$ cat config.mk
export PLATFORM = asap7
export DESIGN_NAME = atomrvcore_dccm_arbiter
export DESIGN_NICKNAME = d
export VERILOG_FILES = /design/src/rtl/atomrvcore_dccm_pkg.sv /design/src/rtl/atomrvcore_rr_arb2.sv /design/src/rtl/atomrvcore_dccm_arbiter.sv
export SDC_FILE = /design/constraint.sdc
export NUM_CORES = 1
export LEC_CHECK = 0
export BUFFER_PORTS_ARGS = -buffer_cell BUFx2_ASAP7_75t_R
export CAP_MARGIN = 30
export CORE_ASPECT_RATIO = 0.75
export CORE_MARGIN = 1
export CORE_UTILIZATION = 40
export CORNER = WC
export DETAILED_ROUTE_END_ITERATION = 16
export GPL_ROUTABILITY_DRIVEN = 0
export MAX_ROUTING_LAYER = M5
export PLACE_DENSITY = 0.74
export SYNTH_ARGS = -nofsm -noshare
export SYNTH_HDL_FRONTEND = slang
export SYNTH_SLANG_ARGS = --single-unit
$ cat constraint.sdc
# times in ps, capacitances in fF
create_clock -name clk_i -period 475 [get_ports clk_i]
set_input_delay 23.75 -clock clk_i [delete_from_list [all_inputs] [get_ports clk_i]]
set_output_delay 23.75 -clock clk_i [all_outputs]
set_load 1 [all_outputs]
$ cat src/rtl/atomrvcore_dccm_pkg.sv
// Shared types for the DCCM arbiter.
// FSM states, port ownership and default widths.
package atomrvcore_dccm_pkg;

    localparam int DCCM_DW = 32;
    localparam int DCCM_AW = 10;
    localparam int BE_W    = DCCM_DW / 8;

    typedef enum logic [2:0] {
        IDLE,
        RD,
        RD_RESP,
        WR,
        RMW_RD,
        RMW_WR
    } state_e;

    typedef enum logic {
        OWN_CORE,
        OWN_EXT
    } owner_e;

endpackage

$ cat src/rtl/atomrvcore_rr_arb2.sv
// Two-request round-robin arbiter.
// Bit 0 is the core port, bit 1 the ext port.
module atomrvcore_rr_arb2 (
    input  logic       clk_i,
    input  logic       rst_ni,
    input  logic [1:0] req,
    input  logic       advance,
    output logic [1:0] grant
);

    logic last_ext_q;

    // A lone request always wins; on conflict the previous loser wins.
    always_comb begin
        grant = 2'b00;
        unique case (req)
            2'b01:   grant = 2'b01;
            2'b10:   grant = 2'b10;
            2'b11:   grant = last_ext_q ? 2'b01 : 2'b10;
            default: grant = 2'b00;
        endcase
    end

    // Last-winner pointer; reset as if ext won so core goes first.
    always_ff @(posedge clk_i or negedge rst_ni) begin
        if (!rst_ni) begin
            last_ext_q <= 1'b1;
        end else if (advance && (|grant)) begin
            last_ext_q <= grant[1];
        end
    end

endmodule

$ cat src/rtl/atomrvcore_dccm_arbiter.sv
// Shares the single-port DCCM between the core LSU and an ext master.
// Sub-word stores are sequenced as read-modify-write.
module atomrvcore_dccm_arbiter
    import atomrvcore_dccm_pkg::*;
#(
    parameter int DATAWIDTH   = DCCM_DW,
    parameter int ADDRESS_BUS = DCCM_AW
) (
    input  logic                   clk_i,
    input  logic                   rst_ni,
    input  logic                   core_req_i,
    input  logic                   core_we_i,
    input  logic [DATAWIDTH/8-1:0] core_be_i,
    input  logic [DATAWIDTH-1:0]   core_addr_i,
    input  logic [DATAWIDTH-1:0]   core_wdata_i,
    output logic                   core_gnt_o,
    output logic                   core_rvalid_o,
    output logic [DATAWIDTH-1:0]   core_rdata_o,
    output logic                   core_err_o,
    input  logic                   ext_req_i,
    input  logic                   ext_we_i,
    input  logic [DATAWIDTH/8-1:0] ext_be_i,
    input  logic [DATAWIDTH-1:0]   ext_addr_i,
    input  logic [DATAWIDTH-1:0]   ext_wdata_i,
    output logic                   ext_gnt_o,
    output logic                   ext_rvalid_o,
    output logic [DATAWIDTH-1:0]   ext_rdata_o,
    output logic                   ext_err_o,
    output logic                   mem_rd_en_o,
    output logic                   mem_wr_en_o,
    output logic [ADDRESS_BUS-1:0] mem_addr_o,
    output logic [DATAWIDTH-1:0]   mem_wdata_o,
    input  logic [DATAWIDTH-1:0]   mem_rdata_i
);

    localparam int BW = DATAWIDTH / 8;

    state_e                 state_q;
    state_e                 state_d;
    owner_e                 owner_q;
    logic [BW-1:0]          be_q;
    logic [ADDRESS_BUS-1:0] waddr_q;
    logic [DATAWIDTH-1:0]   wdata_q;
    logic                   err_q;
    logic                   wstb_q;

    logic [1:0]           req;
    logic [1:0]           grant;
    logic                 advance;
    logic                 sel_ext;
    logic                 sel_we;
    logic [BW-1:0]        sel_be;
    logic [DATAWIDTH-1:0] sel_addr;
    logic [DATAWIDTH-1:0] sel_wdata;
    logic                 sel_oor;
    logic                 sel_full;
    logic                 sel_none;
    logic                 go_wr;
    logic                 go_rd;
    logic                 go_rmw;
    logic                 ack;
    logic                 load_ack;
    logic [DATAWIDTH-1:0] merged;
    logic                 unused_addr_lsb;

    assign req     = {ext_req_i, core_req_i} & {2{state_q == IDLE}};
    assign advance = |req;

    atomrvcore_rr_arb2 u_arb (
        .clk_i   (clk_i),
        .rst_ni  (rst_ni),
        .req     (req),
        .advance (advance),
        .grant   (grant)
    );

    assign sel_ext   = grant[1];
    assign sel_we    = sel_ext ? ext_we_i    : core_we_i;
    assign sel_be    = sel_ext ? ext_be_i    : core_be_i;
    assign sel_addr  = sel_ext ? ext_addr_i  : core_addr_i;
    assign sel_wdata = sel_ext ? ext_wdata_i : core_wdata_i;

    assign sel_oor  = |sel_addr[DATAWIDTH-1:ADDRESS_BUS+2];
    assign sel_full = &sel_be;
    assign sel_none = ~|sel_be;

    assign go_wr  = sel_oor || (sel_we && (sel_full || sel_none));
    assign go_rd  = !sel_oor && !sel_we;
    assign go_rmw = !sel_oor && sel_we && !sel_full && !sel_none;

    assign unused_addr_lsb = ^sel_addr[1:0];

    // Capture the winning request so memory outputs never see req inputs.
    always_ff @(posedge clk_i or negedge rst_ni) begin
        if (!rst_ni) begin
            owner_q <= OWN_CORE;
            be_q    <= '0;
            waddr_q <= '0;
            wdata_q <= '0;
            err_q   <= 1'b0;
            wstb_q  <= 1'b0;
        end else if (advance) begin
            owner_q <= sel_ext ? OWN_EXT : OWN_CORE;
            be_q    <= sel_be;
            waddr_q <= sel_addr[ADDRESS_BUS+1:2];
            wdata_q <= sel_wdata;
            err_q   <= sel_oor;
            wstb_q  <= !sel_oor && sel_we && sel_full;
        end
    end

    // Sub-word store: keep old bytes where be is clear.
    always_comb begin
        merged = '0;
        for (int i = 0; i < BW; i++) begin
            merged[8*i +: 8] = be_q[i] ? wdata_q[8*i +: 8]
                                       : mem_rdata_i[8*i +: 8];
        end
    end

    // FSM state register.
    always_ff @(posedge clk_i or negedge rst_ni) begin
        if (!rst_ni) begin
            state_q <= IDLE;
        end else begin
            state_q <= state_d;
        end
    end

    // Next state and memory/ack strobes.
    always_comb begin
        state_d     = state_q;
        mem_rd_en_o = 1'b0;
        mem_wr_en_o = 1'b0;
        mem_wdata_o = '0;
        ack         = 1'b0;
        load_ack    = 1'b0;
        unique case (state_q)
            IDLE: begin
                if (advance) begin
                    unique case (1'b1)
                        go_wr:   state_d = WR;
                        go_rd:   state_d = RD;
                        go_rmw:  state_d = RMW_RD;
                        default: state_d = IDLE;
                    endcase
                end
            end
            RD: begin
                mem_rd_en_o = 1'b1;
                state_d     = RD_RESP;
            end
            RD_RESP: begin
                ack      = 1'b1;
                load_ack = 1'b1;
                state_d  = IDLE;
            end
            WR: begin
                mem_wr_en_o = wstb_q;
                mem_wdata_o = wstb_q ? wdata_q : '0;
                ack         = 1'b1;
                state_d     = IDLE;
            end
            RMW_RD: begin
                mem_rd_en_o = 1'b1;
                state_d     = RMW_WR;
            end
            RMW_WR: begin
                mem_wr_en_o = 1'b1;
                mem_wdata_o = merged;
                ack         = 1'b1;
                state_d     = IDLE;
            end
            default: state_d = IDLE;
        endcase
    end

    assign mem_addr_o = waddr_q;

    assign core_gnt_o = grant[0];
    assign ext_gnt_o  = grant[1];

    assign core_rvalid_o = ack && (owner_q == OWN_CORE);
    assign ext_rvalid_o  = ack && (owner_q == OWN_EXT);
    assign core_err_o    = core_rvalid_o && err_q;
    assign ext_err_o     = ext_rvalid_o && err_q;

    assign core_rdata_o = (load_ack && owner_q == OWN_CORE)
                        ? mem_rdata_i : '0;
    assign ext_rdata_o  = (load_ack && owner_q == OWN_EXT)
                        ? mem_rdata_i : '0;

endmodule

### After elaboration in Yosys (flattened, before gate mapping)

Index checks and enable logic that the tools add are counted.

* equality and inequality tests: 9
* muxes and demuxes: 22
* bitwise gates (word level): 2
* reductions and logical operators: 27

Operators by type and width (count)
* two-way mux 32 bit: 5
* case mux 32 bit (2 select lines): 1
* two-way mux 8 bit: 4
* OR reduction 20 bit: 1
* case mux 3 bit (3 select lines): 2
* logical AND 1 bit: 13
* equality test 3 x 2 -> 1 bit (second input constant): 2
* equality test 3 bit (second input constant): 2
* case mux 2 bit (3 select lines): 1
* OR reduction 2 bit: 3
* two-way mux 1 bit: 5
* equality test 2 bit (second input constant): 2
* logical NOT 1 bit: 4
* two-way mux 4 bit: 1
* AND reduction 4 bit: 1
* OR reduction 4 bit: 1
* equality test 3 x 1 -> 1 bit (second input constant): 1
* logical NOT 3 bit: 1
* two-way mux 3 bit: 1
* OR reduction 3 bit: 1
* bitwise AND 2 bit: 1
* equality test 2 x 1 -> 1 bit (second input constant): 1
* logical OR 1 bit: 2
* two-way mux 2 bit: 1
* other kinds (3): 3

* bits in registers: 53
* output and inout port bits: 114

### Logic depth before layout (Yosys ltp)

Gate-level depths: netlist of run 1.

* word-level depth: 13
* mapped depth: 7
* gate-level depth less buffers: 6

### Modules after synthesis

A second synthesis of run 1 with hierarchy kept.

* cells, all modules: 523
* area total of the unflattened synthesis: 60.828 um^2

Modules (own cells, without submodules)
* atomrvcore_dccm_arbiter: instances 1, cells an instance 515, area an instance 59.851 um^2, seq. area each 19.712 um^2
* atomrvcore_rr_arb2: instances 1, cells an instance 8, area an instance 0.977 um^2, seq. area each 0.379 um^2

### Least setup slack after synthesis of run 1

No wires, ideal clock.

* path type: reg-to-reg
* from: register state_q[1]
* to: register state_q[2]
* setup time: 38.9 ps
* arrival time: 369.5 ps
* required time: 436.1 ps
* setup slack: 66.5 ps
* stages on the path, launching flop included: 7
* buffers on the path: 0
* path through: DFFASRHQNx1 > NAND3x1 > AO211x2 > INVx3 > OR4x1 > AO221x1 > OAI22x1

* cells in the longest elaborated chain, start to end: 13

RTL lines
* start, declared: RTL line atomrvcore_dccm_arbiter.sv:38 `state_e state_q;`
* start signal, assigned: RTL line atomrvcore_dccm_arbiter.sv:126 `state_q <= state_d;`
* logical NOT 3 bit (*): RTL line atomrvcore_dccm_arbiter.sv:66 `assign req = {ext_req_i, core_req_i} & {2{state_q == IDLE}};`
* bitwise AND 2 bit (*): RTL line atomrvcore_dccm_arbiter.sv:66
* equality test 2 bit or equality test 2 x 1 -> 1 bit (tied branches): RTL line atomrvcore_rr_arb2.sv:16 `unique case (req)`
* case mux 2 bit (3 select lines) (*): RTL line atomrvcore_rr_arb2.sv:16
* via ext_gnt_o: RTL line atomrvcore_dccm_arbiter.sv:25 `output logic ext_gnt_o,`
* two-way mux 32 bit or two-way mux 4 bit (tied branches): RTL line atomrvcore_dccm_arbiter.sv:80, atomrvcore_dccm_arbiter.sv:79
* OR reduction 20 bit or OR reduction 4 bit (tied branches): RTL line atomrvcore_dccm_arbiter.sv:83, atomrvcore_dccm_arbiter.sv:85
* logical NOT 1 bit, on equally long branches: RTL line atomrvcore_dccm_arbiter.sv:88, atomrvcore_dccm_arbiter.sv:89, atomrvcore_dccm_arbiter.sv:85
* logical AND 1 bit or logical OR 1 bit (tied branches): RTL line atomrvcore_dccm_arbiter.sv:89, atomrvcore_dccm_arbiter.sv:87
* logical AND 1 bit, on equally long branches: RTL line atomrvcore_dccm_arbiter.sv:89, atomrvcore_dccm_arbiter.sv:87
* logical AND 1 bit or logical OR 1 bit (tied branches): RTL line atomrvcore_dccm_arbiter.sv:89, atomrvcore_dccm_arbiter.sv:87
* case mux 3 bit (3 select lines) (*): RTL line atomrvcore_dccm_arbiter.sv:141 `unique case (1'b1)`
* two-way mux 3 bit (*): RTL line atomrvcore_dccm_arbiter.sv:140 `if (advance) begin`
* case mux 3 bit (3 select lines) (*): RTL line atomrvcore_dccm_arbiter.sv:138 `unique case (state_q)`

Mark *: on every way through the listed nets, which the timed path passes. The rest lies on a longest branch. The select of a mux whose other input is x is not followed.
A chain may end at the register's enable or synchronous reset.

### Worst setup path in the final report of run 1

* from: register state_q[1]
* to: output port mem_wdata_o[13]

* cells in the longest elaborated chain, start to end: 2

RTL lines
* equality test 3 bit or equality test 3 x 2 -> 1 bit (tied branches): RTL line atomrvcore_dccm_arbiter.sv:138
* case mux 32 bit (2 select lines) (*): RTL line atomrvcore_dccm_arbiter.sv:138
* end, declared: RTL line atomrvcore_dccm_arbiter.sv:32 `output logic [DATAWIDTH-1:0] mem_wdata_o,`

Mark *: on every way between the ends. The rest lies on a longest branch, timed or not.

==> flow_summary.ini, run 1 <==
[die]
design.die.area_um2 = 205
coreArea_um2 = 149
die_w_um = 16.2
fp.dieH_um = 12.7
initial_utilization = 0.407
ios = 288
rows = 39

[logic_synthesis]
yosys_warnings = 1
synth_async_sr_flop_share = 1.00
synth_simple_gate_area_frac = 0.229
synth_seq_area_share = 0.331
synth_adder_area_share = 0
synth_area_leaders = DFFASRHQNx1, AND2x2, AOI21x1
syn_inst = 519
netlist_top_cells_count = INVx1, AND2x2, BUFx2, DFFASRHQNx1, NAND2x1
synth_top_area_frac = 0.331
synth.avg_cell_area_um2 = 0.117
synthFlopType = DFFASRHQNx1
synth_compound_area_frac = 0.281
synth_xor_xnor_area_share = 0.00264
ys_ff_latch = 53
synth.most_common_cell = INVx1
yosysTopAreaCell = DFFASRHQNx1
netlist-cell-type-count = 30
syn_area_um2 = 60.7
synth_comb_area_leader = compound AO/OA/AOI/OAI gates

[clocking]
cts_max_path_buffers = 2
cts_tree = done
cts.htree.levels = 2
clkTransAtPathRegs_ps = 45
clk_latency_ps = 85
clock-sinks = 53
cts-root-buf = BUFx4
cts_buffers = 5

[global_route]
grt_pass1_wl_um = 2990
grt_usage = 0.144
grt_max_degree = 40
grt_pass1_vias = 6114
grt_remaining_overflow = 0

[layout]
utilization = 0.624
synthToLayoutAreaGrowth_pct = 53.3
instances_no_fill = 1002
multi_input_comb_area_um2 = 31.5
drive_gt1_frac = 0.602
design_area_um2 = 93.0
antenna_cells = 0
final_net_count = 1097
num-fill-cells = 824
regArea_um2 = 20.1

[placement]
postPlaceCellArea_um2 = 82.5
dpl.cell_count = 883
place_ws_ps = 9.35
port_buffers = 283
place_hpwl_um = 1510

[routing]
firstDrtPassIters = 4
wl_per_cell_um = 1.99
num_vias = 6487
route.detailed.drc = 0
vias_per_cell = 6.47
routed_wl_um = 1990
first_iter_violations = 116
antenna_left = 0

[timing]
drv_slew = 0
finalWorstSetupSlack_ps = -2.76
fin_crit_ps = 478
skew_ps = 7.00
grt_setup_unrepaired = true
timing.final.crit_share = 1.01
worst_pin_slew_ps = 157
fmax_mhz = 2090
setup_viol = 5
relSlewSlack = 0.509
hold_viol_final = 0

[setup_path]
critPathLaunchType = flip-flop
crit_path_cell_trace = BUFx3, OR4x2, OAI21x1, BUFx6f, AO32x1, BUFx3
endpoint_kind = output pin
cp.arrival_ps = 454
crit_fanout = 8
r2r_cells = 8
required_ps = 451
worstSetupPathType = flip-flop to output pin
critPathSlowestCell = DFFASRHQNx1
cp_common_cell = BUFx3
slowest_delay_ps = 101

[hold_path]
min_path_type = primary input to flip-flop
holdPathStages = 4

[job]
cap_violations = 0

[pwr]
leakagePower_nw = 1220
power_density_mw_per_mm2 = 7380
ir_worst_vdd_mv = 2.33

[run_status]
status = finished, violations left
violations = setup timing
==> cells by family (layout without fill, tap and decap cells) <==
kind of cell              after synthesis  in the layout
other                                   1             53
DFF                                    53             53
xor gates and xnor gates                1              1
buffers and inverters                 166            519
AOI/OAI and AO/OA                     144            144
and+or+nand+nor                       154            154
==> report_power, final <==
group	internal, mW	switching (mW)
combinational	0.215	0.188
sequential	0.183	0.0483
clock	0.0197	0.0307
==> final cells by class <==
type	instances	share of cell area
tie cells	53	0.0249
well taps	78	0.0245
multi-input cells	299	0.339
repair buffers	413	0.341
inverters	98	0.0472
flip-flops and latches	53	0.216
clock buffers	8	0.00784
==> worst paths after layout <==
path                         startpoint               end  slack (ps)
setup reg to reg             state_q[2]        state_q[2]           7
max in group asynchronous        rst_ni     mem_addr_o[5]         392
hold / removal             core_be_i[0]           be_q[0]           4
setup / recovery             state_q[1]   mem_wdata_o[13]          -3
hold reg to reg             wdata_q[31]       wdata_q[31]          83
min in group asynchronous        rst_ni  u_arb.last_ext_q          21
==> per-layer routing <==
| metal | routed length (um) | global-route usage | up-vias |
|---|---|---|---|
| M4 | 268 | 0.0480 | 141 |
| M5 | 131 | 0.0438 | 0 |
| M1 | - | - | 2462 |
| M6 | 0 | - | 0 |
| M7 | 0 | - | - |
| M3 | 864 | 0.200 | 598 |
| M2 | 726 | 0.256 | 3286 |
==> sequential cells by signal (all words and copies together) (netlist names) <==
signal            flops
be_q                  4
err_q                 1
mem_addr_o           10
owner_q               1
state_q               3
u_arb.last_ext_q      1
wdata_q              32
wstb_q                1
==> per-stage QoR <==
step	power [mW]	TNS, ps	hold slack [ps]
CTS	0.669	-1.12	0.182
global placement	0.571	0	62.8
floorplan	0.474	0	-19.1
detailed placement	0.578	0	62.5
global route	0.716	-307	0.585
finish	0.687	-8.17	3.81
==> layout by cell type (no fill, tap or decap), types with 2 or more instances in the layout <==
cell type and n:
BUFx6f 12, AND5x1 3, BUFx2 360, OR5x1 4, AND2x2 68, INVx1 95
DFFASRHQNx1 53, OR4x1 10, AO221x1 2, NOR2x1 4, TIEHIx1 53, BUFx4 5
OR2x2 3, BUFx3 42, OA211x2 48, AND3x4 2, NAND2x1 49, AO32x1 32
AND3x1 4, INVx3 2, AOI21x1 48, AO21x1 3, OAI21x1 4
==> what timing repair did <==
item                                   CTS  global route
setup endpoints to repair              100           126
endpoints found under the hold margin   85             1
gates cloned                             0             3
hold buffers                            93             1
setup buffers                            7             7
pin swaps                               15            21
==> worst max-delay path, delay by kind of cell (launching register included) <==
family / cells / cell delay [ps]
buffers and inverters: 3 / 109
DFF: 1 / 101
and+or+nand+nor: 1 / 95
AOI/OAI and AO/OA: 2 / 62
Power figures use the tool's default switching activity.
==> run 2: changes to the inputs <==
- CELL_PAD_IN_SITES_DETAIL_PLACEMENT: default -> 2
- CELL_PAD_IN_SITES_GLOBAL_PLACEMENT: default -> 2
- CORE_UTILIZATION: 40 -> 25
- PLACE_DENSITY: 0.74 -> default
- PLACE_DENSITY_LB_ADDON: default -> 0.1
==> run 2 against run 1 <==
Net effect:
- critical path type unchanged
- count of clock-buffer cells in the layout decreased by 2
- sequential share of layout area increased by 0.13 points
- design area decreased by 0.60%
- the run now ends clean
- wire length increased by 17%
- highest routed layer unchanged
- register-to-register slack improved by 5 ps
- die area increased by 51%
- critical endpoint is now mem_wdata_o[10]
- clock skew decreased by 1.2 ps
- global-route usage decreased by 2.7 points
- first-iteration DRC count decreased by 23%
==> flow_summary.ini, run 2 (synthesis gave the netlist of run 1 again) <==
[run_status]
status = complete, no violations

[timing]
skew_ps = 5.79
timing.final.crit_share = 0.991
relSlewSlack = 0.232
setup_viol = 0
fmax_mhz = 2120
fin_crit_ps = 471
grt_setup_unrepaired = true
holdWs_ps = 11.5
drv_slew = 0
hold_viol_final = 0
worst_pin_slew_ps = 246

[hold_path]
min_path_type = primary input to flip-flop
holdPathStages = 4

[job]
cap_violations = 0

[pwr]
p_comb_frac = 0.581
p_int_mw = 0.411
clockPowerShare = 0.078
leakagePower_nw = 1190
switchingPower_mw = 0.267
power_density_mw_per_mm2 = 7340
ir_worst_vdd_mv = 1.79
switching_share = 0.393
pwr-share-seq = 0.341

[global_route]
grt_pass1_wl_um = 3560
m4_usage = 0.0429
m3_usage = 0.167
grtUsagem2 = 0.196
grt_remaining_overflow = 0
grt_pass1_vias = 6642
busiest_layer = M2
grt_max_degree = 34
grt_usage = 0.118

[clocking]
clk_latency_ps = 86
cts_buffers = 5
cts_tree = done
cts_max_path_buffers = 2
cts-root-buf = BUFx4
clkTransAtPathRegs_ps = 42
clock-sinks = 53
cts.htree.levels = 2

[setup_path]
required_ps = 451
cp.arrival_ps = 447
crit_fanout = 8
critPathLaunchType = flip-flop
r2r_cells = 8
endpoint_kind = output pin
worstSetupPathType = flip-flop to output pin

[die]
design.die.area_um2 = 310
ios = 288
initial_utilization = 0.256
coreArea_um2 = 237
die_w_um = 20.0
rows = 49
fp.dieH_um = 15.5

[layout]
drive_gt1_frac = 0.593
utilization = 0.390
final_net_count = 1089
antenna_cells = 0
largest_register = wdata_q
num-fill-cells = 1640
design_area_um2 = 92.5
synthToLayoutAreaGrowth_pct = 52.4
largest_reg_flops = 32
layout_commonest_cell = BUFx2
instances_no_fill = 1012
final_cell_mix = BUFx2, INVx1, AND2x2, DFFASRHQNx1, TIEHIx1

[placement]
port_buffers = 283
postPlaceCellArea_um2 = 82.8
dpl.cell_count = 899
place_hpwl_um = 1790

[routing]
antenna_left = 0
routed_wl_um = 2330
first_iter_violations = 89
route.detailed.drc = 0
firstDrtPassIters = 3
wl_per_cell_um = 2.30
num_vias = 6281
vias_per_cell = 6.21
==> run 2: cell types whose count changed in the layout (fill, tap and decap cells not counted), sizes merged <==
cell  delta
BUF     -10
==> run 2: final cells by class <==
type                    instances  area (um^2)  share of cell area
clock buffers                   6        0.714             0.00773
inverters                      98         4.34              0.0470
multi-input cells             299         31.2               0.338
flip-flops and latches         53         20.1               0.217
well taps                      98         2.86              0.0309
tie cells                      53         2.32              0.0251
repair buffers                405         30.9               0.334
==> run 2: metal layers <==
metal,up-vias,wire length [um]
M4,152,216
M1,2444,-
M3,376,986
M5,0,166
M2,3309,957
M7,-,0
M6,0,0
==> run 2: power groups by stage <==
stage | Sequential (mW) | Clock, mW | Combinational (mW)
2_1_floorplan | 0.219 | 0 | 0.255
3_3_place_gp | 0.236 | 0 | 0.342
3_5_place_dp | 0.237 | 0 | 0.347
4_1_cts | 0.232 | 0.0557 | 0.392
5_1_grt | 0.236 | 0.0586 | 0.420
6_report | 0.231 | 0.0532 | 0.394
==> run 2: through the flow <==
step	setup WS (ps)	TNS [ps]	total power [mW]
2_1_floorplan	66.5	0	0.474
3_3_place_gp	32.1	0	0.577
3_5_place_dp	26.8	0	0.584
4_1_cts	0.237	0	0.680
5_1_grt	-17.0	-379	0.715
6_report	4.34	0	0.679
==> run 2: final timing paths <==
| kind | startpoint | to | slack (ps) |
|---|---|---|---|
| max in group asynchronous | rst_ni | mem_addr_o[0] | 336 |
| max reg2reg | state_q[1] | state_q[0] | 12 |
| max | state_q[0] | mem_wdata_o[10] | 4 |
| min reg2reg | wdata_q[10] | wdata_q[10] | 82 |
| min | ext_we_i | state_q[1] | 12 |
| min in group asynchronous | rst_ni | u_arb.last_ext_q | 22 |
==> run 2: worst max-delay path, stage by stage (launching register included) <==
cell and delay (ps):
DFFASRHQNx1 100, BUFx3 43, OR4x2 93, OAI21x1 40
AO32x1 55, BUFx3 28
==> run 2: timing repair <==
action | in CTS | in global routing
hold endpoints to repair | 79 | 1
setup buffers | 10 | 0
endpoints found under the setup margin | 98 | 112
pin swaps | 34 | 0
gates resized for setup | 13 | 45
hold buffers | 96 | 1
==> run 3: changes to the inputs <==
- SYNTH_HIERARCHICAL: default -> 1
- SYNTH_MINIMUM_KEEP_SIZE: default -> 0
==> run 3 against run 2 <==
Net effect:
- the flow now finishes with violations (setup timing)
- sequential share of layout area shrank 0.76 points
- non-clock buffer count increased by 15
- first-iteration DRC count grew 1.1%
- sequential power fell by 2%
- count of clock-buffer cells in the layout up 2
- fmax is 4.8% lower
- design area up 3.6%
- die area up 0.21%
- clock skew is 1.1 ps higher
- critical path type is now flip-flop to flip-flop
- critical endpoint is now state_q[2]
- largest cell class is now non-clock buffers
- highest routed layer unchanged
==> flow_summary.ini, run 3 <==
[logic_synthesis]
synth_seq_area_share = 0.330
synth.most_common_cell = INVx1
ys_ff_latch = 53
netlist_top_cells_count = INVx1, AND2x2, BUFx2, DFFASRHQNx1
yosys_warnings = 33
synth.avg_cell_area_um2 = 0.116
synth_top_area_frac = 0.330
synth_async_sr_flop_share = 1.00
yosysTopAreaCell = DFFASRHQNx1
synthFlopType = DFFASRHQNx1
syn_inst = 523
syn_area_um2 = 60.8
netlist-cell-type-count = 28
synth_area_leaders = DFFASRHQNx1, AND2x2, AOI21x1

[routing]
wl_per_cell_um = 2.31
antenna_left = 0
route.detailed.drc = 0
firstDrtPassIters = 4
first_iter_violations = 90
dr_wl_m3_um = 1070
vias_per_cell = 6.24
wl_m4_um = 225
num_vias = 6443
wl_m2_um = 964
routed_wl_um = 2390

[global_route]
grt_pass1_wl_um = 3610
grt_max_degree = 49
grt_pass1_vias = 6699
grt_remaining_overflow = 0
grt_usage = 0.118

[setup_path]
r2r-start = state_q[2]
crit_start = state_q[2]
cp.arrival_ps = 561
endpoint_kind = flip-flop
worstSetupPathType = flip-flop to flip-flop
rrSetupSlack_ps = -19
critPathLaunchType = flip-flop
r2r_cells = 9
crit_fanout = 8
endpoint = state_q[2]
required_ps = 541
rr_endpoint = state_q[2]

[timing]
setup_viol = 48
tns_ps = -491
timing.final.crit_share = 1.04
drv_slew = 0
worst_pin_slew_ps = 200
skew_ps = 6.85
fmax_mhz = 2020
finalWorstSetupSlack_ps = -19.3
grt_setup_unrepaired = true
holdWs_ps = 2.72
hold_viol_final = 0
relSlewSlack = 0.376
fin_crit_ps = 494

[die]
rows = 49
fp.dieH_um = 15.5
coreArea_um2 = 238
initial_utilization = 0.256
ios = 288
die_w_um = 20.0
design.die.area_um2 = 310

[placement]
port_buffers = 283
place_hpwl_um = 1810
place_ws_ps = -16.1

[layout]
final_cell_mix = BUFx2, INVx1, AND2x2, DFFASRHQNx1, TIEHIx1
drive_gt1_frac = 0.615
largest_reg_flops = 32
largest_register = wdata_q
multi_input_comb_area_um2 = 31.8
regArea_um2 = 20.1
antenna_cells = 0
layout_commonest_cell = BUFx2
num-fill-cells = 1670
synthToLayoutAreaGrowth_pct = 57.5
final_net_count = 1107

[run_status]
status = finished, violations left
violations = setup timing

[clocking]
cts.htree.levels = 2
cts-root-buf = BUFx4
cts_buffers = 5
clk_latency_ps = 88
clock-sinks = 53
cts_max_path_buffers = 2
clkTransAtPathRegs_ps = 46
cts_tree = done

[pwr]
leakagePower_nw = 1250
power_density_mw_per_mm2 = 6850
ir_worst_vdd_mv = 1.89

[job]
cap_violations = 0

[hold_path]
min_path_type = primary input to async pin
run 3: cell types whose count changed after synthesis, sizes merged, moves of 3 or more:
cell	change
OA21	+8
OR4	+3
OA211	-6
INV	-4
AND5	-3
AND2	+9
AO21	+4
NOR2	-4
run 3: worst min-delay path by stage:
| stage | start | endpoint | depth (start not counted) |
|---|---|---|---|
| floorplan | rst_ni | u_arb/last_ext_q | 0 |
| global placement | rst_ni | wdata_q[19] | 1 |
| detailed placement | rst_ni | wdata_q[19] | 1 |
| CTS | rst_ni | wdata_q[13] | 3 |
| global route | rst_ni | wdata_q[13] | 3 |
| finish | rst_ni | wdata_q[23] | 3 |
run 3: worst max-delay path, stage by stage, from the launching register on:
cell and delay (ps):
DFFASRHQNx1 109, AND3x2 45, AND2x4 32, INVx3 10
OA21x2 50, INVx4 26, OR4x1 56, OA33x2 64
OR4x1 63, OAI21x1 15
run 3: cell families after synthesis:
family / after synthesis / synth area share
buffers and inverters: 162 / 0.153
AND/OR/NAND/NOR: 156 / 0.230
AO/OA/AOI/OAI: 149 / 0.283
flip-flops: 53 / 0.330
other: 2 / 0.00144
XOR/XNOR: 1 / 0.00264
run 3: where the power goes:
part / switching [mW] / total, mW / internal [mW]
combinational: 0.168 / 0.366 / 0.197
clock: 0.0341 / 0.0645 / 0.0304
sequential: 0.0469 / 0.226 / 0.179
total: 0.249 / 0.656 / 0.406
run 3: final cells by class:
type                    count  area share
tie cells                  53      0.0242
repair buffers            420       0.349
multi-input cells         306       0.332
flip-flops and latches     53       0.210
well taps                  98      0.0298
clock buffers               8      0.0103
inverters                  94      0.0444
run 3: per-stage QoR:
stage | utilization | area, um^2 | std cells | power, mW
detailed placement | 0.356 | 84.7 | 921 | 0.554
floorplan | - | 63.4 | 574 | 0.447
global route | 0.403 | 95.8 | 1032 | 0.689
CTS | 0.397 | 94.4 | 1029 | 0.646
finish | 0.403 | 95.8 | 1032 | 0.656
global placement | 0.356 | 84.7 | 921 | 0.548
run 3: metal layers:
layer,vias to the layer above,part of all wire,GRT usage
M1,2479,-,-
M2,3394,0.40,0.199
M3,417,0.45,0.177
M4,153,0.094,0.0419
M5,0,0.052,0.0279
M6,0,0,-
M7,-,0,-
run 3: what timing repair did:
action | in CTS | in global routing
hold buffers | 87 | 0
hold endpoints to repair | 86 | 0
endpoints found under the setup margin | 141 | 140
setup buffers | 12 | 1
resized for setup | 55 | 30
cloned | 1 | 2
pin swaps | 40 | 5
